This design was run with a modified .lib file in place of the original IHP SG13G2 PDK's. Gate delays, capacitances and power were changed (see the excerpt below), so these are not the results of the original IHP SG13G2. The PDK's .lef, .gds and wire RC files are unchanged.

File: config.mk
export PLATFORM = ihp-sg13g2
export DESIGN_NAME = seg_display_arbiter
export DESIGN_NICKNAME = d
export VERILOG_FILES = /design/src/rtl/seg_display_arbiter.sv
export SDC_FILE = /design/constraint.sdc
export NUM_CORES = 1
export LEC_CHECK = 0
export ABC_CLOCK_PERIOD_IN_PS = 1700
export BUFFER_PORTS_ARGS = -buffer_cell sg13g2_buf_2
export CELL_PAD_IN_SITES_DETAIL_PLACEMENT = 1
export CELL_PAD_IN_SITES_GLOBAL_PLACEMENT = 1
export CORE_MARGIN = 17
export CORE_UTILIZATION = 37
export CTS_CLUSTER_DIAMETER = 30
export CTS_CLUSTER_SIZE = 6
export DETAILED_ROUTE_END_ITERATION = 10
export GPL_TIMING_DRIVEN = 0
export LIB_FILES = /design/modified/sg13g2_stdcell_typ_1p20V_25C.lib
export PLACE_DENSITY = 0.89
export SLEW_MARGIN = 20
export SYNTH_ARGS = -nofsm -noshare
export SYNTH_HDL_FRONTEND = slang
export SYNTH_SLANG_ARGS = --single-unit
File: constraint.sdc
create_clock -name clk_out -period 1.7 [get_ports clk_out]
set_clock_uncertainty 0.15 [all_clocks]
set_input_delay 0.17 -clock clk_out [delete_from_list [all_inputs] [get_ports clk_out]]
set_output_delay 0.17 -clock clk_out [all_outputs]
set_load 0.02 [all_outputs]
File: src/rtl/seg_display_arbiter.sv
// Priority arbiter sharing the 8-digit seven-segment driver between a background
// source and two requesters, with minimum hold time and per-source blinking.
module seg_display_arbiter #(
  parameter int unsigned HOLD_TICKS  = 8000,
  parameter int unsigned BLINK_TICKS = 4000,
  parameter int unsigned CNT_W       = 16,
  parameter logic [7:0]  BLANK       = 8'hFF
) (
  input  logic        clk_out,
  input  logic        reset,
  input  logic        req1,
  input  logic        req2,
  input  logic [63:0] frame0,
  input  logic [63:0] frame1,
  input  logic [63:0] frame2,
  input  logic [2:0]  blink,
  output logic [7:0]  display0,
  output logic [7:0]  display1,
  output logic [7:0]  display2,
  output logic [7:0]  display3,
  output logic [7:0]  display4,
  output logic [7:0]  display5,
  output logic [7:0]  display6,
  output logic [7:0]  display7,
  output logic [2:0]  grant,
  output logic        switch_pulse
);

  typedef enum logic [1:0] {S_BG, S_HOLD, S_OWN} state_t;

  state_t             state_q, state_d;
  logic [2:0]         grant_q, grant_d;
  logic [CNT_W-1:0]   hold_q, hold_d;
  logic [CNT_W-1:0]   bcnt_q, bcnt_d;
  logic               phase_q, phase_d;
  logic               sp_q, sp_d;
  logic [63:0]        disp_q, disp_d;

  logic               own2, own_req, oth_req, evaluate, switching, blank_now;
  logic [63:0]        sel_frame;

  always_comb begin
    state_d  = state_q;
    grant_d  = grant_q;
    hold_d   = hold_q;
    evaluate = 1'b0;
    own2     = grant_q[2];
    own_req  = own2 ? req2 : req1;
    oth_req  = own2 ? req1 : req2;

    case (state_q)
      S_BG: begin
        if (req2) begin
          state_d = S_HOLD;
          grant_d = 3'b100;
          hold_d  = CNT_W'(HOLD_TICKS - 1);
        end else if (req1) begin
          state_d = S_HOLD;
          grant_d = 3'b010;
          hold_d  = CNT_W'(HOLD_TICKS - 1);
        end
      end
      S_HOLD: begin
        if (hold_q != '0) hold_d = hold_q - CNT_W'(1);
        else              evaluate = 1'b1;
      end
      S_OWN:   evaluate = 1'b1;
      default: begin
        state_d = S_BG;
        grant_d = 3'b001;
      end
    endcase

    // Hold expiry edge doubles as the first ownership evaluation, so a source
    // whose request already dropped keeps the grant for exactly HOLD_TICKS cycles.
    if (evaluate) begin
      if (!own2 && req2) begin
        state_d = S_HOLD;
        grant_d = 3'b100;
        hold_d  = CNT_W'(HOLD_TICKS - 1);
      end else if (!own_req && oth_req) begin
        state_d = S_HOLD;
        grant_d = own2 ? 3'b010 : 3'b100;
        hold_d  = CNT_W'(HOLD_TICKS - 1);
      end else if (!own_req) begin
        state_d = S_BG;
        grant_d = 3'b001;
      end else begin
        state_d = S_OWN;
      end
    end
  end

  always_comb begin
    switching = (grant_d != grant_q);
    sp_d      = switching;
    bcnt_d    = bcnt_q + CNT_W'(1);
    phase_d   = phase_q;
    if (switching) begin
      bcnt_d  = '0;
      phase_d = 1'b0;
    end else if (bcnt_q == CNT_W'(BLINK_TICKS - 1)) begin
      bcnt_d  = '0;
      phase_d = ~phase_q;
    end

    case (grant_q)
      3'b100:  sel_frame = frame2;
      3'b010:  sel_frame = frame1;
      default: sel_frame = frame0;
    endcase
    blank_now = (|(blink & grant_q)) && phase_q;
    disp_d    = blank_now ? {8{BLANK}} : sel_frame;
  end

  always_ff @(posedge clk_out or negedge reset) begin
    if (!reset) begin
      state_q <= S_BG;
      grant_q <= 3'b001;
      hold_q  <= '0;
      bcnt_q  <= '0;
      phase_q <= 1'b0;
      sp_q    <= 1'b0;
      disp_q  <= {8{BLANK}};
    end else begin
      state_q <= state_d;
      grant_q <= grant_d;
      hold_q  <= hold_d;
      bcnt_q  <= bcnt_d;
      phase_q <= phase_d;
      sp_q    <= sp_d;
      disp_q  <= disp_d;
    end
  end

  assign grant        = grant_q;
  assign switch_pulse = sp_q;
  assign display0     = disp_q[7:0];
  assign display1     = disp_q[15:8];
  assign display2     = disp_q[23:16];
  assign display3     = disp_q[31:24];
  assign display4     = disp_q[39:32];
  assign display5     = disp_q[47:40];
  assign display6     = disp_q[55:48];
  assign display7     = disp_q[63:56];

endmodule

File: ihp-sg13g2_excerpts/config.mk
# Excerpt of ihp-sg13g2/config.mk
# The design's config.mk overrides what is set with ?=.
export DONT_USE_CELLS += \
sg13g2_lgcp_1 \
sg13g2_sighold \
sg13g2_slgcp_1 \
sg13g2_dfrbp_2
export CORE_MARGIN ?= 17.5
export PLACE_DENSITY ?= 0.65
export MIN_ROUTING_LAYER    ?= Metal2
export MAX_ROUTING_LAYER    ?= Metal5
File: ihp-sg13g2_excerpts/tech.lef
# Excerpt of ihp-sg13g2/lef/sg13g2_tech.lef
LAYER Metal1
  TYPE ROUTING ;
  DIRECTION HORIZONTAL ;
  PITCH 0.42 ;
  WIDTH 0.16 ;
END Metal1
LAYER Metal2
  TYPE ROUTING ;
  DIRECTION VERTICAL ;
  PITCH 0.48 ;
  WIDTH 0.20 ;
END Metal2
LAYER Metal3
  TYPE ROUTING ;
  DIRECTION HORIZONTAL ;
  PITCH 0.42 ;
  WIDTH 0.20 ;
END Metal3
LAYER Metal4
  TYPE ROUTING ;
  DIRECTION VERTICAL ;
  PITCH 0.48 ;
  WIDTH 0.20 ;
END Metal4
LAYER Metal5
  TYPE ROUTING ;
  DIRECTION HORIZONTAL ;
  PITCH 0.42 ;
  WIDTH 0.20 ;
END Metal5
# Excerpt of ihp-sg13g2/lef/sg13g2_stdcell.lef
SITE CoreSite
  CLASS CORE ;
  SIZE 0.48 BY 3.78 ;
END CoreSite
File: ihp-sg13g2_excerpts/setRC.tcl
# Excerpt of ihp-sg13g2/setRC.tcl
# kohm/um and pF/um, for estimates until the routed wires are extracted.
set_layer_rc -layer Metal2 -resistance 2.53519E-03 -capacitance 1.69121E-04
set_layer_rc -layer Metal3 -resistance 1.54329E-03 -capacitance 1.82832E-04
set_layer_rc -layer Metal4 -resistance 6.31424E-04 -capacitance 1.66454E-04
set_layer_rc -layer Metal5 -resistance 6.84051E-04 -capacitance 8.57431E-05
set_wire_rc -signal -resistance 2.07259E-03 -capacitance 1.73072E-04
set_wire_rc -clock -resistance 2.48603E-03 -capacitance 1.44812E-04
File: ihp-sg13g2_excerpts/modified/cells.lib
/* Modified .lib (not the original IHP SG13G2 values) */
/* Excerpt of the modified library that the flow read. It holds, for a selection of cell families,
   the type with the most instances after synthesis of run 1. Some cells of the worst setup path
   after synthesis of run 1 are included. Delay tables are given for some arcs of that path, cut to
   the rows and columns near its slews and loads. Where several tables fit an arc's edges, the
   slowest sets its delay; tables that set no delay on this path are left out. The other tables are
   samples, cut to their first index points. Everything else is left out. */
/* /design/modified/sg13g2_stdcell_typ_1p20V_25C.lib (modified) */
library (sg13g2_stdcell_typ_1p20V_25C) {
  delay_model : table_lookup;
  capacitive_load_unit (1,pf);
  leakage_power_unit : "1pW";
  time_unit : "1ns";
  voltage_unit : "1V";
  nom_voltage : 1.2;
  power_lut_template (POWER_7x7ds1) {
    variable_1 : input_transition_time;
    variable_2 : total_output_net_capacitance;
  }
  lu_table_template (TIMING_DELAY_7x7ds1) {
    variable_1 : input_net_transition;
    variable_2 : total_output_net_capacitance;
  }
  power_lut_template (passive_POWER_7x1ds1) {
    variable_1 : input_transition_time;
  }
  cell (sg13g2_a21oi_1) {
    area : 9.072;
    cell_leakage_power : 96.1607;
    pin (Y) {
      direction : "output";
      function : "!((A1*A2)+B1)";
      max_capacitance : 0.3;
      internal_power () {
        related_pin : "B1";
        rise_power (POWER_7x7ds1) {
          index_1 ("0.0186, 0.0966");
          index_2 ("0.001, 0.0234");
          values ( \
            "0.00178587, 0.00214219", \
            "0.00173854, 0.00194401" \
          );
        }
      }
    }
    pin (A1) {
      direction : "input";
      capacitance : 0.00229058;
    }
    pin (A2) {
      direction : "input";
      capacitance : 0.00231761;
    }
    pin (B1) {
      direction : "input";
      capacitance : 0.0021875;
    }
  }
  cell (sg13g2_a221oi_1) {
    area : 14.5152;
    pin (Y) {
      direction : "output";
      function : "!((A1*A2)+(B1*B2)+C1)";
      max_capacitance : 0.3;
      timing () {
        related_pin : "B2";
        timing_sense : negative_unate;
        timing_type : combinational;
        when : "(A1 * !A2 * B1 * !C1)";
        cell_rise (TIMING_DELAY_7x7ds1) {
          index_1 ("0.0186, 0.0966");
          index_2 ("0.001, 0.0234");
          values ( \
            "0.0976758, 0.279279", \
            "0.124003, 0.307207" \
          );
        }
      }
    }
    pin (A1) {
      direction : "input";
      capacitance : 0.00225458;
    }
    pin (A2) {
      direction : "input";
      capacitance : 0.00228188;
    }
    pin (B1) {
      direction : "input";
      capacitance : 0.00222264;
    }
    pin (B2) {
      direction : "input";
      capacitance : 0.00229565;
    }
    pin (C1) {
      direction : "input";
      capacitance : 0.00217048;
    }
  }
  cell (sg13g2_and3_1) {
    area : 12.7008;
    cell_leakage_power : 142.262;
    pin (X) {
      direction : "output";
      function : "(A*B*C)";
      max_capacitance : 0.3;
      timing () {
        related_pin : "A";
        timing_sense : positive_unate;
        timing_type : combinational;
        cell_rise (TIMING_DELAY_7x7ds1) {
          index_1 ("0.0186, 0.0966");
          index_2 ("0.001, 0.0234, 0.039");
          values ( \
            "0.0701223, 0.129096, 0.163387", \
            "0.094926, 0.154298, 0.188814" \
          );
        }
      }
    }
    pin (A) {
      direction : "input";
      capacitance : 0.00240893;
    }
    pin (B) {
      direction : "input";
      capacitance : 0.00238869;
    }
    pin (C) {
      direction : "input";
      capacitance : 0.00239636;
    }
  }
  cell (sg13g2_buf_1) {
    area : 7.2576;
    cell_leakage_power : 70.6029;
    pin (X) {
      direction : "output";
      function : "A";
      max_capacitance : 0.3;
    }
    pin (A) {
      direction : "input";
      capacitance : 0.00190125;
    }
  }
  cell (sg13g2_buf_8) {
    area : 23.5872;
    pin (X) {
      direction : "output";
      function : "A";
      max_capacitance : 2.4;
      timing () {
        related_pin : "A";
        timing_sense : positive_unate;
        timing_type : combinational;
        cell_rise (TIMING_DELAY_7x7ds1) {
          index_1 ("0.0186, 0.0966");
          index_2 ("0.001, 0.1872");
          values ( \
            "0.0407854, 0.093959", \
            "0.0683853, 0.122417" \
          );
        }
      }
    }
    pin (A) {
      direction : "input";
      capacitance : 0.00719526;
    }
  }
  cell (sg13g2_dfrbpq_1) {
    area : 48.9888;
    cell_leakage_power : 377.782;
    pin (Q) {
      direction : "output";
      function : "IQ";
      max_capacitance : 0.3;
      timing () {
        related_pin : "CLK";
        timing_sense : non_unate;
        timing_type : rising_edge;
        cell_fall (TIMING_DELAY_7x7ds1) {
          index_1 ("0.0186, 0.0966");
          index_2 ("0.001, 0.0234");
          values ( \
            "0.174342, 0.236303", \
            "0.21684, 0.278944" \
          );
        }
      }
    }
    pin (CLK) {
      direction : "input";
      capacitance : 0.00218805;
      internal_power () {
        rise_power (passive_POWER_7x1ds1) {
          index_1 ("0.0186, 0.0966, 0.174");
          values ( \
            "0.00839557, 0.00810198, 0.00812204" \
          );
        }
      }
    }
    pin (D) {
      direction : "input";
      capacitance : 0.0011215;
    }
    pin (RESET_B) {
      direction : "input";
      capacitance : 0.00401846;
    }
    ff (IQ,IQN) {
      clear : "RESET_B'";
      clocked_on : "CLK";
      next_state : "D";
    }
  }
  cell (sg13g2_inv_1) {
    area : 5.4432;
    cell_leakage_power : 61.7431;
    pin (Y) {
      direction : "output";
      function : "!(A)";
      max_capacitance : 0.3;
      timing () {
        related_pin : "A";
        timing_sense : negative_unate;
        timing_type : combinational;
        cell_rise (TIMING_DELAY_7x7ds1) {
          index_1 ("0.0186, 0.0966");
          index_2 ("0.001, 0.0234");
          values ( \
            "0.0193308, 0.0798031", \
            "0.0374434, 0.119736" \
          );
        }
      }
    }
    pin (A) {
      direction : "input";
      capacitance : 0.00243733;
    }
  }
  cell (sg13g2_mux2_1) {
    area : 18.144;
    cell_leakage_power : 137.95;
    pin (X) {
      direction : "output";
      function : "(!S*A0)+(S*A1)";
      max_capacitance : 0.3;
      timing () {
        related_pin : "A0";
        timing_sense : positive_unate;
        timing_type : combinational;
        cell_rise (TIMING_DELAY_7x7ds1) {
          index_1 ("0.0186, 0.0966, 0.174");
          index_2 ("0.001, 0.0234, 0.039");
          values ( \
            "0.0754296, 0.142855, 0.185236", \
            "0.109336, 0.177079, 0.219553", \
            "0.13241, 0.201005, 0.243615" \
          );
        }
      }
    }
    pin (A0) {
      direction : "input";
      capacitance : 0.00300299;
    }
    pin (A1) {
      direction : "input";
      capacitance : 0.00311538;
    }
    pin (S) {
      direction : "input";
      capacitance : 0.00545433;
    }
  }
  cell (sg13g2_nand2_1) {
    area : 7.2576;
    cell_leakage_power : 81.2456;
    pin (Y) {
      direction : "output";
      function : "!(A*B)";
      max_capacitance : 0.3;
      internal_power () {
        related_pin : "B";
        rise_power (POWER_7x7ds1) {
          index_1 ("0.0186, 0.0966");
          index_2 ("0.001, 0.0234");
          values ( \
            "0.00178388, 0.0019188", \
            "0.00164437, 0.00179431" \
          );
        }
      }
    }
    pin (A) {
      direction : "input";
      capacitance : 0.00239532;
    }
    pin (B) {
      direction : "input";
      capacitance : 0.00247184;
    }
  }
  cell (sg13g2_nand4_1) {
    area : 10.8864;
    pin (Y) {
      direction : "output";
      function : "!(A*B*C*D)";
      max_capacitance : 0.3;
      timing () {
        related_pin : "A";
        timing_sense : negative_unate;
        timing_type : combinational;
        cell_fall (TIMING_DELAY_7x7ds1) {
          index_1 ("0.0186, 0.0966, 0.174");
          index_2 ("0.001, 0.0234");
          values ( \
            "0.0462852, 0.19133", \
            "0.0674599, 0.218296", \
            "0.0823794, 0.245223" \
          );
        }
      }
    }
    pin (A) {
      direction : "input";
      capacitance : 0.00238295;
    }
    pin (B) {
      direction : "input";
      capacitance : 0.00249858;
    }
    pin (C) {
      direction : "input";
      capacitance : 0.00251413;
    }
    pin (D) {
      direction : "input";
      capacitance : 0.00248945;
    }
  }
  cell (sg13g2_nor4_1) {
    area : 10.8864;
    cell_leakage_power : 71.8285;
    pin (Y) {
      direction : "output";
      function : "!(A+B+C+D)";
      max_capacitance : 0.3;
    }
    pin (A) {
      direction : "input";
      capacitance : 0.00226993;
    }
    pin (B) {
      direction : "input";
      capacitance : 0.00228228;
    }
    pin (C) {
      direction : "input";
      capacitance : 0.00225897;
    }
    pin (D) {
      direction : "input";
      capacitance : 0.00215277;
    }
  }
  cell (sg13g2_nor4_2) {
    area : 21.7728;
    pin (Y) {
      direction : "output";
      function : "!(A+B+C+D)";
      max_capacitance : 0.6;
      timing () {
        related_pin : "D";
        timing_sense : negative_unate;
        timing_type : combinational;
        cell_rise (TIMING_DELAY_7x7ds1) {
          index_1 ("0.0186, 0.0966");
          index_2 ("0.001, 0.0468");
          values ( \
            "0.0386049, 0.210747", \
            "0.0536531, 0.226629" \
          );
        }
      }
    }
    pin (A) {
      direction : "input";
      capacitance : 0.00437675;
    }
    pin (B) {
      direction : "input";
      capacitance : 0.00434504;
    }
    pin (C) {
      direction : "input";
      capacitance : 0.00431077;
    }
    pin (D) {
      direction : "input";
      capacitance : 0.00420582;
    }
  }
  cell (sg13g2_o21ai_1) {
    area : 9.072;
    cell_leakage_power : 98.7792;
    pin (Y) {
      direction : "output";
      function : "!((A1+A2)*B1)";
      max_capacitance : 0.3;
      timing () {
        related_pin : "A1";
        timing_sense : negative_unate;
        timing_type : combinational;
        cell_rise (TIMING_DELAY_7x7ds1) {
          index_1 ("0.0186, 0.0966");
          index_2 ("0.001, 0.0234, 0.039");
          values ( \
            "0.0741941, 0.248226, 0.367392", \
            "0.105837, 0.284196, 0.403676" \
          );
        }
      }
    }
    pin (A1) {
      direction : "input";
      capacitance : 0.00286582;
    }
    pin (A2) {
      direction : "input";
      capacitance : 0.00283951;
    }
    pin (B1) {
      direction : "input";
      capacitance : 0.00272819;
    }
  }
  cell (sg13g2_or2_1) {
    area : 9.072;
    cell_leakage_power : 72.3838;
    pin (X) {
      direction : "output";
      function : "(A+B)";
      max_capacitance : 0.3;
    }
    pin (A) {
      direction : "input";
      capacitance : 0.00207375;
    }
    pin (B) {
      direction : "input";
      capacitance : 0.00192958;
    }
  }
  cell (sg13g2_or4_1) {
    area : 14.5152;
    pin (X) {
      direction : "output";
      function : "(A+B+C+D)";
      max_capacitance : 0.3;
      timing () {
        related_pin : "B";
        timing_sense : positive_unate;
        timing_type : combinational;
        cell_fall (TIMING_DELAY_7x7ds1) {
          index_1 ("0.0186, 0.0966");
          index_2 ("0.001, 0.0234");
          values ( \
            "0.116048, 0.171685", \
            "0.133025, 0.188762" \
          );
        }
      }
    }
    pin (A) {
      direction : "input";
      capacitance : 0.00217379;
    }
    pin (B) {
      direction : "input";
      capacitance : 0.00209761;
    }
    pin (C) {
      direction : "input";
      capacitance : 0.00207009;
    }
    pin (D) {
      direction : "input";
      capacitance : 0.00200112;
    }
  }
  cell (sg13g2_xnor2_1) {
    area : 14.5152;
    cell_leakage_power : 128.546;
    pin (Y) {
      direction : "output";
      function : "!(A^B)";
      max_capacitance : 0.3;
      timing () {
        related_pin : "B";
        timing_sense : non_unate;
        timing_type : combinational;
        cell_fall (TIMING_DELAY_7x7ds1) {
          index_1 ("0.0966, 0.174");
          index_2 ("0.0234, 0.039, 0.0648");
          values ( \
            "0.140589, 0.193146, 0.279122", \
            "0.165792, 0.220789, 0.307871" \
          );
        }
      }
    }
    pin (A) {
      direction : "input";
      capacitance : 0.00612775;
    }
    pin (B) {
      direction : "input";
      capacitance : 0.00554626;
    }
  }
}
(results with the modified .lib)
-- Word level (Yosys, flattened, before mapping)
Cells that the tools add are included.
W data, S select, Z words.
- bitwise gates (word level): 2
- reduce and logical (&&, ||, !) cells: 11
- muxes and demuxes: 32
- equality and inequality tests: 8
- add/subtract/negate cells: 2
- operator list (operator ; number):
    $mux W16 ; 8
    $pmux W64 S2 ; 1
    $mux W64 ; 1
    $pmux W16 S2 ; 1
    $mux W3 ; 7
    $add A16 B1 Y16 const B ; 1
    $eq A16 B12 Y1 const B ; 1
    $reduce_bool A16 Y1 ; 1
    $sub A16 B1 Y16 const B ; 1
    $mux W2 ; 6
    $pmux W3 S2 ; 1
    $mux W1 ; 5
    $ne A4 B4 Y1 const B ; 1
    $pmux W2 S2 ; 1
    $and A3 B3 Y3 ; 1
    $eq A3 B2 Y1 const B ; 1
    $eq A3 B3 Y1 const B ; 1
    $logic_and A1 B1 Y1 ; 3
    $ne A3 B3 Y1 ; 1
    $reduce_or A3 Y1 ; 1
    $eq A2 B1 Y1 const B ; 1
    $eq A2 B2 Y1 const B ; 1
    $logic_not A1 Y1 ; 2
    $logic_not A2 Y1 ; 1
    other kinds (6) ; 6
- logic and storage cells: 62
- bits in registers: 103
- input bits: 199

-- Logic depth before layout (Yosys ltp)
Gate-level depths: netlist of run 1.
- depth in word-level cells: 9
- gate-level depth with buffers: 10
- depth with buffers taken out: 6

-- Least setup slack after synthesis of run 1
No wires, ideal clock.
- path type: register -> register
- start point: register hold_q[0]
- end point: register bcnt_q[10]
- data required time: 1.407 ns
- path buffers: 3
- slack: 0.325 ns
- arrival: 1.082 ns
- library setup time: 0.143 ns
- clock period less this slack: 1.375 ns
- stages on the path, launching flop included: 10
- path through: dfrbpq_1 -> buf_8 -> or4_1 -> nor4_2 -> buf_8 -> nand4_1 -> a221oi_1 -> xnor2_1 -> buf_8 -> nor4_1
- longest elaborated chain between the ends: 6
- ends and longest elaborated chain (what ; RTL line ; RTL):
    start: declaration ; 33 ; logic [CNT_W-1:0] hold_q, hold_d;
    start signal: assignment ; 128 ; hold_q <= hold_d;
    $reduce_bool A16 Y1 ; 64 ; if (hold_q != '0) hold_d = hold_q - CNT_W'(1);
    $mux W1 ; 64 ;
    $pmux W1 S2 ; 51 ; case (state_q)
    $mux W3 ; 76 ; if (evaluate) begin
    via grant_d[1] ; 32 ; logic [2:0] grant_q, grant_d;
    $ne A3 B3 Y1 ; 95 ; switching = (grant_d != grant_q);
    $mux W16 ; 99 ; if (switching) begin
    via bcnt_d[10] ; 34 ; logic [CNT_W-1:0] bcnt_q, bcnt_d;
    end signal: assignment ; 129 ; bcnt_q <= bcnt_d;
    end: declaration ; 34 ;
The timed path passes the listed nets, and every way through them passes these cells.
A chain may end at the register's enable or synchronous reset.

-- Worst setup path in the final report of run 1
- start point: register grant_q[2], in the netlist grant[2]
- end point: register disp_q[12]
- longest elaborated chain between the ends: 4
- ends and longest elaborated chain (what ; RTL line ; RTL):
    start: declaration ; 32 ;
    start signal: assignment ; 127 ; grant_q <= grant_d;
    branches (longest 3 deep; another with $pmux W64 S2) ; - ;
    $mux W64 (*) ; 113 ; disp_d = blank_now ? {8{BLANK}} : sel_frame;
    end signal: assignment ; 124 ; disp_q <= {8{BLANK}};
    end signal: assignment ; 132 ; disp_q <= disp_d;
    end: declaration ; 37 ; logic [63:0] disp_q, disp_d;
Every way passes the cells marked *.

-- Use of the excerpt's cells after synthesis of run 1
- cells by type (cell type ; number ; area (µm²)):
    dfrbpq_1 ; 103 ; 5045.8
    nand2_1 ; 87 ; 631.4
    inv_1 ; 82 ; 446.3
    a21oi_1 ; 80 ; 725.8
    buf_1 ; 42 ; 304.8
    o21ai_1 ; 24 ; 217.7
    nor4_1 ; 20 ; 217.7
    xnor2_1 ; 12 ; 174.2
    or2_1 ; 6 ; 54.4
    nand4_1 ; 5 ; 54.4
    mux2_1 ; 4 ; 72.6
    buf_8 ; 3 ; 70.8
    nor4_2 ; 3 ; 65.3
    a221oi_1 ; 3 ; 43.5
    and3_1 ; 3 ; 38.1
    or4_1 ; 2 ; 29.0
    other types (13) ; 149 ; 1515.9
    all cells ; 628 ; 9707.9

-- Slew, load and delay along the worst setup path after synthesis of run 1
No wires, ideal clock.
- path type: register -> register
- clock arrival at the launching flip-flop: 0.0000 ns
- arc by arc (cell type ; pins ; edge in and out ; input transition (ns) ; fanout ; output load (pF) ; arc delay (ns) ; arrival at the output (ns)):
    dfrbpq_1 ; CLK to Q ; rise to fall ; 0.0000 ; 1 ; 0.0071 ; 0.1810 ; 0.1810
    buf_8 ; A to X ; fall to fall ; 0.0361 ; 7 ; 0.0163 ; 0.0560 ; 0.2370
    or4_1 ; B to X ; fall to fall ; 0.0163 ; 4 ; 0.0109 ; 0.1401 ; 0.3771
    nor4_2 ; D to Y ; fall to rise ; 0.0430 ; 2 ; 0.0096 ; 0.0755 ; 0.4526
    buf_8 ; A to X ; rise to rise ; 0.0884 ; 10 ; 0.0240 ; 0.0721 ; 0.5248
    nand4_1 ; A to Y ; rise to fall ; 0.0209 ; 2 ; 0.0046 ; 0.0700 ; 0.5947
    a221oi_1 ; B2 to Y ; fall to rise ; 0.0803 ; 2 ; 0.0067 ; 0.1649 ; 0.7596
    xnor2_1 ; B to Y ; rise to fall ; 0.1404 ; 9 ; 0.0253 ; 0.1615 ; 0.9211
    buf_8 ; A to X ; fall to fall ; 0.1334 ; 10 ; 0.0230 ; 0.0876 ; 1.0087
    nor4_1 ; A to Y ; fall to rise ; 0.0208 ; 1 ; 0.0011 ; 0.0731 ; 1.0818
- arrival: 1.0818 ns
- data required time: 1.4071 ns
- slack: 0.3253 ns

(results with the modified .lib)
==> summary.txt, run 1 <==
Hold path
  – Hold Crit Class: in2reg

Yosys
  – Syn. warnings: 1
  – Yosys reg bits: around 100
  – Post-synthesis sequential area ratio: 51.98%
  – Distinct cell type count after synthesis: 29
  – Post-Syn Nets: just over 800
  – Post-Synthesis Cells: roughly 630
  – Synthesized area: a little under 0.01 mm^2
  – Synth Area per Inst: roughly 15 um^2

Place
  – Placed cells: ~960
  – GP Congestion: between 0.6 and 0.7
  – HPWL Detailed: roughly 25000 um
  – Pre-CTS WS: -0.1220 ns
  – PortBufs: roughly 270

Setup path
  – Critical Path AT: around 1.6 ns
  – Critical path startpoint category: register
  – Largest fanout on the critical path: 8
  – Delay-heaviest family, CP: buffers and inverters
  – Worst Path Buf+Inv: 6
  – Worst path required time: ~1.6 ns
  – Most used cell, CP: buf_1
  – Slowest-stage cell, CP: dlygate4sd3_1
  – WS Path Type: reg2reg
  – Crit-path cells: buf_1, buf_2, nor3_1, buf_1, buf_2, buf_1, a22oi_1, nand2_1, a21oi_1, dlygate4sd3_1
  – CP endpoint kind: register
  – CP peak stage delay: roughly 0.3 ns

STA
  – Final worst path period need: between 1.5 and 2 ns
  – Fin. max-slew vios: 0
  – Worst slew pin tran: 0.4329 ns
  – FMAX: roughly 590 MHz
  – Period utilisation layout: between 90% and 100%
  – Max-slew headroom: between 80 and 90%
  – Max-fanout violation count: 1
  – Setup ws final: about 0.016 ns
  – Count of final setup violators: 0
  – Final hold violation count: 0

Run status
  – Failing checks: fanout limit
  – Run status: finished, violations left

Pwr
  – Maximum vdd drop: 0.01043 V
  – Total power: approximately 8.9 mW
  – Pwr/cell area: approximately 550 mW/mm^2
  – Leakage: ~360 nW

GRT
  – Global-route wire length before repair: 66950 um
  – Initial antenna violation count: 0
  – Vias in the first global route: around 7700
  – Largest net degree at the start of global routing: 17
  – Remaining Overflow, GRT: 0
  – Tot GR Track Use: between 15 and 20%

Clock network
  – Clock Path Buffers: 2
  – Worst-Skew Late Latency: approximately 0.19 ns
  – Sink Count: between 100 and 150
  – Clock buffer count from CTS: 17
  – CTS tree: built
  – Clk root buf: buf_8
  – Clock slew at reported path FFs: approximately 0.020 ns
  – H-tree depth: 4

Layout
  – Fin nets: 1348
  – Fillers: roughly 1700
  – Share of layout cells above drive strength 1: approximately 29%
  – Final Instance Count excl. Fillers: 1156
  – Layout area overhead: 67.40%
  – N_diodes: 0

Die
  – Io pins: roughly 270
  – Die height: 196.0 um
  – Initial core utilization: 37.93%
  – Die ar.: just under 0.04 mm^2
  – Core area: 0.02560 mm^2
  – Num tapcells: 0
  – Cell Rows: 42
  – Die W: approximately 200 um

Routing
  – Total number of vias: around 8100
  – Post-route antenna net violation count: 0
  – Final wirelength: around 52000 um
  – Initial DRC Count: 1034
  – # DRC: 0
  – Average wire per standard cell: roughly 45 um
  – Post-DR vias/cell: approximately 7
  – Number of detailed-route iterations in the first pass: 5

Flow run
  – Number of max-cap violations: 0
==> worst min-delay path: cells and delay by family <==
| kind | cells | cell delay (ns) |
|---|---|---|
| AOI/OAI and AO/OA | 2 | 0.09 |
| buffers and inverters | 1 | 0.04 |
| and+or+nand+nor | 1 | 0.03 |
==> where the power goes <==
part / total [mW] / switching (mW) / internal (mW)
registers: 3.57 / 0.295 / 3.27
logic: 3.27 / 2.06 / 1.21
clock network: 2.02 / 0.761 / 1.26
total: 8.86 / 3.12 / 5.74
==> routing by layer <==
layer,wire length (um),global-route usage (%),vias to the layer above
Metal5,46,0,-
Metal2,25100,42.57,4095
Metal1,-,-,3287
Metal3,19820,21.54,689
Metal4,6662,2.465,8
==> stage by stage <==
stage	instance area [um^2]	utilization (%)	hold slack, ns	setup TNS [ns]
2_1_floorplan	9711	-	0.09042	0
3_3_place_gp	12120	47.35	0.1280	0
3_5_place_dp	12570	49.08	0.1352	-0.9305
4_1_cts	15930	62.23	0.00008693	0
5_1_grt	16260	63.49	0.01281	-0.2876
6_report	16260	63.49	0.03347	0
==> cell families after synthesis <==
group | after synthesis | share of synthesized area [%]
AOI/OAI and AO/OA | 182 | 18.61
xor gates and xnor gates | 18 | 2.691
buffers and inverters | 129 | 8.653
DFF | 103 | 51.98
muxes | 4 | 0.7476
and+or+nand+nor | 192 | 17.33
==> final cells by class <==
cell class / count / area (um^2) / share of cell area, %
repair buffers: 502 / 5621 / 34.58
flip-flops and latches: 103 / 5049 / 31.06
multi-input cells: 396 / 3906 / 24.03
clock buffers: 26 / 831.0 / 5.112
inverters: 82 / 451.8 / 2.779
plain buffers: 47 / 395.5 / 2.433
==> registers in the layout, indices dropped and copies added, names as in the netlist <==
signal / cells
hold_q: 16
grant: 3
phase_q: 1
state_q: 2
switch_pulse: 1
bcnt_q: 16
disp_q: 64
==> cell usage after synthesis <==
cell	count	area share [%]
a21o_1	3	0.39
or3_1	3	0.39
a21oi_1	80	7.5
nand3_1	8	0.75
nor2_1	18	1.3
nand2_1	87	6.5
o21ai_1	24	2.2
and3_1	3	0.39
or2_1	6	0.56
or4_1	2	0.30
and4_1	2	0.30
dfrbpq_1	103	52
nand2b_1	14	1.3
nor4_2	3	0.67
buf_1	42	3.1
nor3_1	14	1.3
a22oi_1	72	8.0
nand3b_1	1	0.13
and2_1	1	0.093
inv_1	82	4.6
nor2b_1	5	0.47
xnor2_1	12	1.8
buf_2	2	0.19
a221oi_1	3	0.45
nor4_1	20	2.2
buf_8	3	0.73
xor2_1	6	0.90
mux2_1	4	0.75
nand4_1	5	0.56
==> path summary, 6_finish.rpt <==
| path | slack [ns] | cells past startpoint | endpoint | start |
|---|---|---|---|---|
| max reg2reg | 0.02 | 10 | disp_q[12] | grant[2] |
| max | 0.02 | 10 | disp_q[12] | grant[2] |
| min | 0.03 | 4 | disp_q[52] | frame1[52] |
| min in group asynchronous | 0.23 | 3 | hold_q[1] | reset |
| min reg2reg | 0.15 | 2 | hold_q[15] | hold_q[15] |
| max in group asynchronous | 0.66 | 5 | disp_q[19] | reset |
==> cell usage in the layout (no fill, tap or decap), drive strengths merged <==
cell type and instances:
dlygate4sd3 152, or4 2, or3 3, dfrbpq 103, nor2 18, xnor2 12, a21oi 80, nand3 8
a221oi 3, inv 82, nand4 5, nor2b 5, a21o 3, xor2 6, and2 1, a22oi 72
nand3b 1, buf 423, mux2 4, or2 6, and3 3, nand2b 14, nor3 14, nand2 87
and4 2, nor4 23, o21ai 24
==> what timing repair did <==
item | CTS | global route
hold endpoints to repair | 64 | 0
resized for setup | 6 | 36
pin swaps | 4 | 13
setup buffers | 5 | 18
endpoints found under the setup margin | 17 | 49
hold buffers | 152 | 0
Power figures use the tool's default switching activity.
==> run 2: changes to the inputs <==
--- a/config.mk
+++ b/config.mk
@@ -17,7 +17,7 @@
 export GPL_TIMING_DRIVEN = 0
 export LIB_FILES = /design/modified/sg13g2_stdcell_typ_1p20V_25C.lib
 export PLACE_DENSITY = 0.89
-export SLEW_MARGIN = 20
+export RECOVER_POWER = 100
 export SYNTH_ARGS = -nofsm -noshare
 export SYNTH_HDL_FRONTEND = slang
 export SYNTH_SLANG_ARGS = --single-unit
(results with the modified .lib)
==> run 2 against run 1 <==
The flow still finishes with violations (fanout limit). Global-route usage unchanged. Final area decreased by 0.75%. Die area unchanged. Count of clock-buffer cells in the layout unchanged. Fmax shrank 0.46%. Setup slack got worse by 0.0077 ns. Sequential share of layout area rose by 0.23 points. Core utilization is 0.47 points lower.
==> summary.txt, run 2 (same netlist as run 1, synthesis figures left out) <==
Run status
  – Failing checks: fanout limit
  – Run status: finished, violations left

GRT
  – Global-route wire length before repair: roughly 67000 um
  – Remaining Overflow, GRT: 0
  – Initial antenna violation count: 0
  – Vias in the first global route: between 7000 and 8000
  – Largest net degree at the start of global routing: 17
  – Tot GR Track Use: 15.95%

Layout
  – Share of layout cells above drive strength 1: between 20% and 30%
  – Largest Register: disp_q
  – Fin nets: between 1000 and 1500
  – Commonest non-fill, non-tap cell in the layout: buf_2
  – Most frequent cells in the layout: buf_2 (219), buf_1 (175), dlygate4sd3_1 (152)
  – Largest regs: disp_q: 64 flops, bcnt_q: 16 flops, hold_q: 16 flops
  – Layout area overhead: 66.14%
  – N_diodes: 0
  – Max reg flops: 64

Setup path
  – CP endpoint kind: register
  – RR Endpoint: disp_q[48]
  – Critical Path AT: between 1.5 and 2 ns
  – RR Startpoint: grant[2]
  – Largest fanout on the critical path: 8
  – Crit path capture: disp_q[48]
  – Critical path startpoint category: register
  – Setup crit start: grant[2]
  – FF-to-FF setup slack: between 0.008 and 0.009 ns
  – Worst path required time: 1.61 ns
  – WS Path Type: reg2reg
  – Worst R2R Path Depth: 10

Place
  – PortBufs: between 200 and 300
  – HPWL Detailed: roughly 25000 um
  – GP Congestion: 0.6499

Die
  – Die W: between 150 and 200 um
  – Cell Rows: between 40 and 50
  – Core area: around 0.026 mm^2
  – Die height: around 200 um
  – Io pins: between 200 and 300
  – Die ar.: 0.03842 mm^2
  – Num tapcells: 0
  – Initial core utilization: between 30% and 40%

Clock network
  – Clock Path Buffers: 2
  – H-tree depth: 4
  – Sink Count: ~100
  – CTS tree: built
  – Worst-Skew Late Latency: about 0.19 ns
  – Clock slew at reported path FFs: roughly 0.02 ns
  – Clock buffer count from CTS: 17
  – Clk root buf: buf_8

STA
  – Max-slew headroom: 82.04%
  – Final worst path period need: ~1.7 ns
  – FMAX: around 590 MHz
  – Setup TNS Final: 0 ns
  – Fin. max-slew vios: 0
  – Worst slew pin tran: approximately 0.45 ns
  – Final hold violation count: 0
  – Hold_ws: roughly 0.032 ns
  – Max-fanout violation count: 1
  – Period utilisation layout: approximately 100%
  – Count of final setup violators: 0

Routing
  – Total number of vias: just over 8000
  – Metal4 WL: a little under 7000 um
  – Initial DRC Count: 1055
  – Routed Metal2 length: 24750 um
  – Final wirelength: approximately 52000 um
  – Post-DR vias/cell: 6.983
  – Average wire per standard cell: between 40 and 50 um
  – Post-route antenna net violation count: 0
  – Metal3 WL: roughly 20000 um
  – # DRC: 0
  – Number of detailed-route iterations in the first pass: 5

Pwr
  – Pwr/cell area: between 500 and 600 mW/mm^2
  – Maximum vdd drop: between 0.01 and 0.015 V
  – Total power: just under 9 mW
  – Leakage: 359.7 nW

Hold path
  – Hold Crit Class: in2reg

Flow run
  – Number of max-cap violations: 0
-- run 2: changes by cell type in the layout (fill, tap and decap cells not counted) --
cell	delta
buf_1	+67
buf_2	-67
-- run 2: final cells by class --
type	count	area, um^2
Fill cell	1769	9471
Timing Repair Buffer	502	5499
Sequential cell	103	5049
Multi-Input combinational cell	396	3906
Clock buffer	26	831.0
Inverter	82	451.8
Buffer	47	395.5
-- run 2: timing repair --
item / CTS / global route
pin swaps: 4 / 13
gates resized for setup: 6 / 36
endpoints found under the hold margin: 64 / 0
setup endpoints to repair: 17 / 49
hold buffers: 152 / 0
setup buffers: 5 / 18
-- run 2: critical path: stages (launching register included) --
cell           delay, ns
dfrbpq_2            0.23
buf_1               0.07
buf_2               0.09
and3_1              0.09
nor2_1              0.06
buf_1               0.11
buf_2               0.14
buf_1               0.10
buf_1               0.15
a21oi_1             0.10
dlygate4sd3_1       0.28
-- run 2: worst min-delay path by stage --
stage                     from    endpoint  slack, ns  depth (start not counted)
finish              frame1[52]  disp_q[52]       0.03                          4
global route        frame1[52]  disp_q[52]       0.01                          4
CTS                 frame2[11]  disp_q[11]    0.00009                          4
detailed placement  frame0[26]  disp_q[26]       0.14                          2
global placement    hold_q[15]  hold_q[15]       0.13                          2
floorplan            frame0[0]   disp_q[0]       0.09                          1
-- run 2: metal layers --
layer / vias up / part of all wire [%] / global-route usage [%]
Metal4: 10 / 14 / 2.465
Metal5: - / 0.15 / 0
Metal1: 3290 / - / -
Metal2: 4086 / 48 / 42.57
Metal3: 686 / 38 / 21.54
-- run 2: report_power, final --
part           switching (mW)  internal, mW
Sequential              0.296          3.27
Combinational            2.05          1.10
Clock                   0.762          1.26
Total                    3.11          5.64
-- run 2: per-stage QoR --
stage | cells | utilization, % | worst slack [ns] | instance area (um^2)
final | 1156 | 63.01 | 0.008059 | 16130
after global routing | 1156 | 63.01 | -0.03865 | 16130
after CTS | 1138 | 62.23 | 0.003181 | 15930
after detailed placement | 955 | 49.08 | -0.1220 | 12570
after global placement | 894 | 47.35 | 0.04964 | 12120
after floorplan | 628 | - | 0.3253 | 9711
==> run 3: changes to the inputs <==
--- a/config.mk
+++ b/config.mk
@@ -5,7 +5,7 @@
 export SDC_FILE = /design/constraint.sdc
 export NUM_CORES = 1
 export LEC_CHECK = 0
-export ABC_CLOCK_PERIOD_IN_PS = 1700
+export ABC_CLOCK_PERIOD_IN_PS = 1600
 export BUFFER_PORTS_ARGS = -buffer_cell sg13g2_buf_2
 export CELL_PAD_IN_SITES_DETAIL_PLACEMENT = 1
 export CELL_PAD_IN_SITES_GLOBAL_PLACEMENT = 1
==> constraint.sdc (replaced) <==
create_clock -name clk_out -period 1.6 [get_ports clk_out]
set_clock_uncertainty 0.15 [all_clocks]
set_input_delay 0.16 -clock clk_out [delete_from_list [all_inputs] [get_ports clk_out]]
set_output_delay 0.16 -clock clk_out [all_outputs]
set_load 0.02 [all_outputs]
(results with the modified .lib)
==> run 3 against run 2 <==
The flow finishes with violations (fanout limit, setup timing). Sequential cell count unchanged. Critical path type unchanged. Largest power group unchanged. Largest cell class unchanged. Critical endpoint is now bcnt_q[10]. First-iteration DRC count up 10%. Count of clock-buffer cells in the layout unchanged. Sequential share of layout area down 1.3 points. Core utilization up 2.8 points. Setup slack worse by 0.12 ns. Register-to-register slack worse by 0.12 ns.
==> summary.txt, run 3 (same netlist as run 1, synthesis figures left out) <==
Setup path
  – Critical Path AT: 1.59 ns
  – Worst Path Buf+Inv: 8
  – Delay-heaviest family, CP: buffers and inverters
  – Crit-path cells: buf_8, or4_1, nor4_2, buf_8, buf_16, nand4_1, a221oi_1, buf_2, xnor2_1, buf_4, buf_8, buf_16, buf_1, nor4_2
  – Largest fanout on the critical path: 8
  – Slowest-stage cell, CP: dfrbpq_1
  – CP endpoint kind: register
  – Worst path required time: 1.48 ns
  – Critical path startpoint category: register
  – WS Path Type: reg2reg
  – CP peak stage delay: ~0.20 ns
  – Most used cell, CP: buf_8

Layout
  – Max reg flops: 64
  – Fin nets: 1389
  – Fillers: 1749
  – Final Cell Area: around 0.017 mm^2
  – Share of layout cells above drive strength 1: 24.06%
  – Most frequent cells in the layout: buf_2 (230), dlygate4sd3_1 (178), buf_1 (176)
  – Largest regs: disp_q: 64 flops, bcnt_q: 16 flops, hold_q: 16 flops
  – Layout area overhead: 73.51%
  – Commonest non-fill, non-tap cell in the layout: buf_2
  – Largest Register: disp_q
  – N_diodes: 0

STA
  – Period utilisation layout: 107.0%
  – Max-fanout violation count: 1
  – RSZ-0062 raised after global routing: yes
  – FMAX: 584.2 MHz
  – Worst slew pin tran: ~0.42 ns
  – Setup ws final: -0.1116 ns
  – Max-slew headroom: a little over four fifths
  – Count of final setup violators: 22
  – Fin. max-slew vios: 0
  – Final hold violation count: 0
  – Final worst path period need: 1.712 ns

GRT
  – Metal3 usage: 22.98%
  – Vias in the first global route: between 8000 and 9000
  – Metal2 Usage GRT: roughly 43%
  – Largest net degree at the start of global routing: 17
  – Metal4 global-route usage: ~4.3%
  – Initial antenna violation count: 0
  – Remaining Overflow, GRT: 0
  – Grt peak-use layer: Metal2
  – Tot GR Track Use: between 10% and 20%
  – Global-route wire length before repair: around 70000 um

Pwr
  – Total power: between 9 and 10 mW
  – Maximum vdd drop: about 0.013 V
  – Pwr/cell area: roughly 560 mW/mm^2
  – Leakage: between 300 and 400 nW

Die
  – Die W: approximately 200 um
  – Die ar.: a little under 0.04 mm^2
  – Cell Rows: 42
  – Io pins: roughly 270
  – Num tapcells: 0
  – Initial core utilization: 37.93%
  – Core area: 0.02560 mm^2
  – Die height: approximately 200 um

Place
  – HPWL Detailed: 24580 um
  – Placed cell area: approximately 0.013 mm^2
  – GP Congestion: about 0.65
  – PortBufs: roughly 270

Run status
  – Run status: finished, violations left
  – Failing checks: fanout limit, setup timing

Clock network
  – H-tree depth: 4
  – Clock Path Buffers: 2
  – CTS tree: built
  – Clock buffer count from CTS: 17
  – Clk root buf: buf_8
  – Worst-Skew Late Latency: roughly 0.2 ns
  – Clock slew at reported path FFs: approximately 0.020 ns
  – Sink Count: 103

Routing
  – Routed Metal2 length: roughly 25000 um
  – Post-DR vias/cell: 7.057
  – Number of detailed-route iterations in the first pass: 5
  – Metal3 WL: about 22000 um
  – Metal4 WL: between 7000 and 8000 um
  – Post-route antenna net violation count: 0
  – Average wire per standard cell: 46.17 um
  – # DRC: 0
  – Total number of vias: about 8400
  – Initial DRC Count: 1160
  – Final wirelength: 55270 um

Flow run
  – Number of max-cap violations: 0

Hold path
  – Hold Crit Class: in2reg
==> run 3: changes by cell type in the layout (fill, tap and decap cells not counted), moves of 2 or more <==
cell           delta
a21oi_1           -2
a21oi_2           +2
buf_16            +2
buf_2            +11
dlygate4sd3_1    +26
nor4_1            -5
nor4_2            +5
==> run 3: metrics by stage <==
step	TNS (ns)	hold slack, ns	setup slack, ns	std cells	util (%)
3_5_place_dp	-2.422	0.1252	-0.2220	955	49.08
6_report	-1.319	0.04919	-0.1116	1197	65.80
2_1_floorplan	0	0.08042	0.2253	628	-
3_3_place_gp	-0.4837	0.1236	-0.05036	894	47.35
5_1_grt	-3.462	0.03025	-0.2016	1197	65.80
4_1_cts	-0.00005540	0.002273	-0.00005540	1177	64.36
==> run 3: area by class of cell <==
type	instances	area, um^2	area share, %
plain buffers	46	393.7	2.337
multi-input cells	396	3983	23.64
inverters	82	451.8	2.681
repair buffers	544	6138	36.43
clock buffers	26	831.0	4.932
flip-flops and latches	103	5051	29.98
==> run 3: final timing paths <==
path                           start          to  slack, ns  cells after the start
min reg2reg                hold_q[6]   hold_q[6]       0.17                      2
max reg2reg                hold_q[0]  bcnt_q[10]      -0.11                     14
max                        hold_q[0]  bcnt_q[10]      -0.11                     14
min in group asynchronous      reset   hold_q[1]       0.25                      3
max in group asynchronous      reset  disp_q[35]       0.54                      5
min                        frame2[2]   disp_q[2]       0.05                      4
==> run 3: metal layers <==
| layer | vias to the layer above | share of wire [%] |
|---|---|---|
| Metal1 | 3364 | - |
| Metal2 | 4267 | 46 |
| Metal4 | 22 | 14 |
| Metal5 | - | 0.31 |
| Metal3 | 794 | 39 |
==> run 3: timing repair <==
action                                  in CTS  in global routing
hold endpoints to repair                    64                  1
pin swaps                                    6                 21
setup buffers                               19                 20
gates resized for setup                     15                 46
endpoints found under the setup margin      18                 74
hold buffers                               177                  1
==> run 3: tightest hold or removal path, delay by kind of cell <==
| kind | cells | cell delay [ns] |
|---|---|---|
| buf+inv | 1 | 0.04 |
| simple gates | 1 | 0.04 |
| compound gates | 2 | 0.11 |
==> run 3: power breakdown <==
group / switching [mW] / internal, mW
clock: 0.821 / 1.34
combinational: 2.26 / 1.19
sequential: 0.351 / 3.48
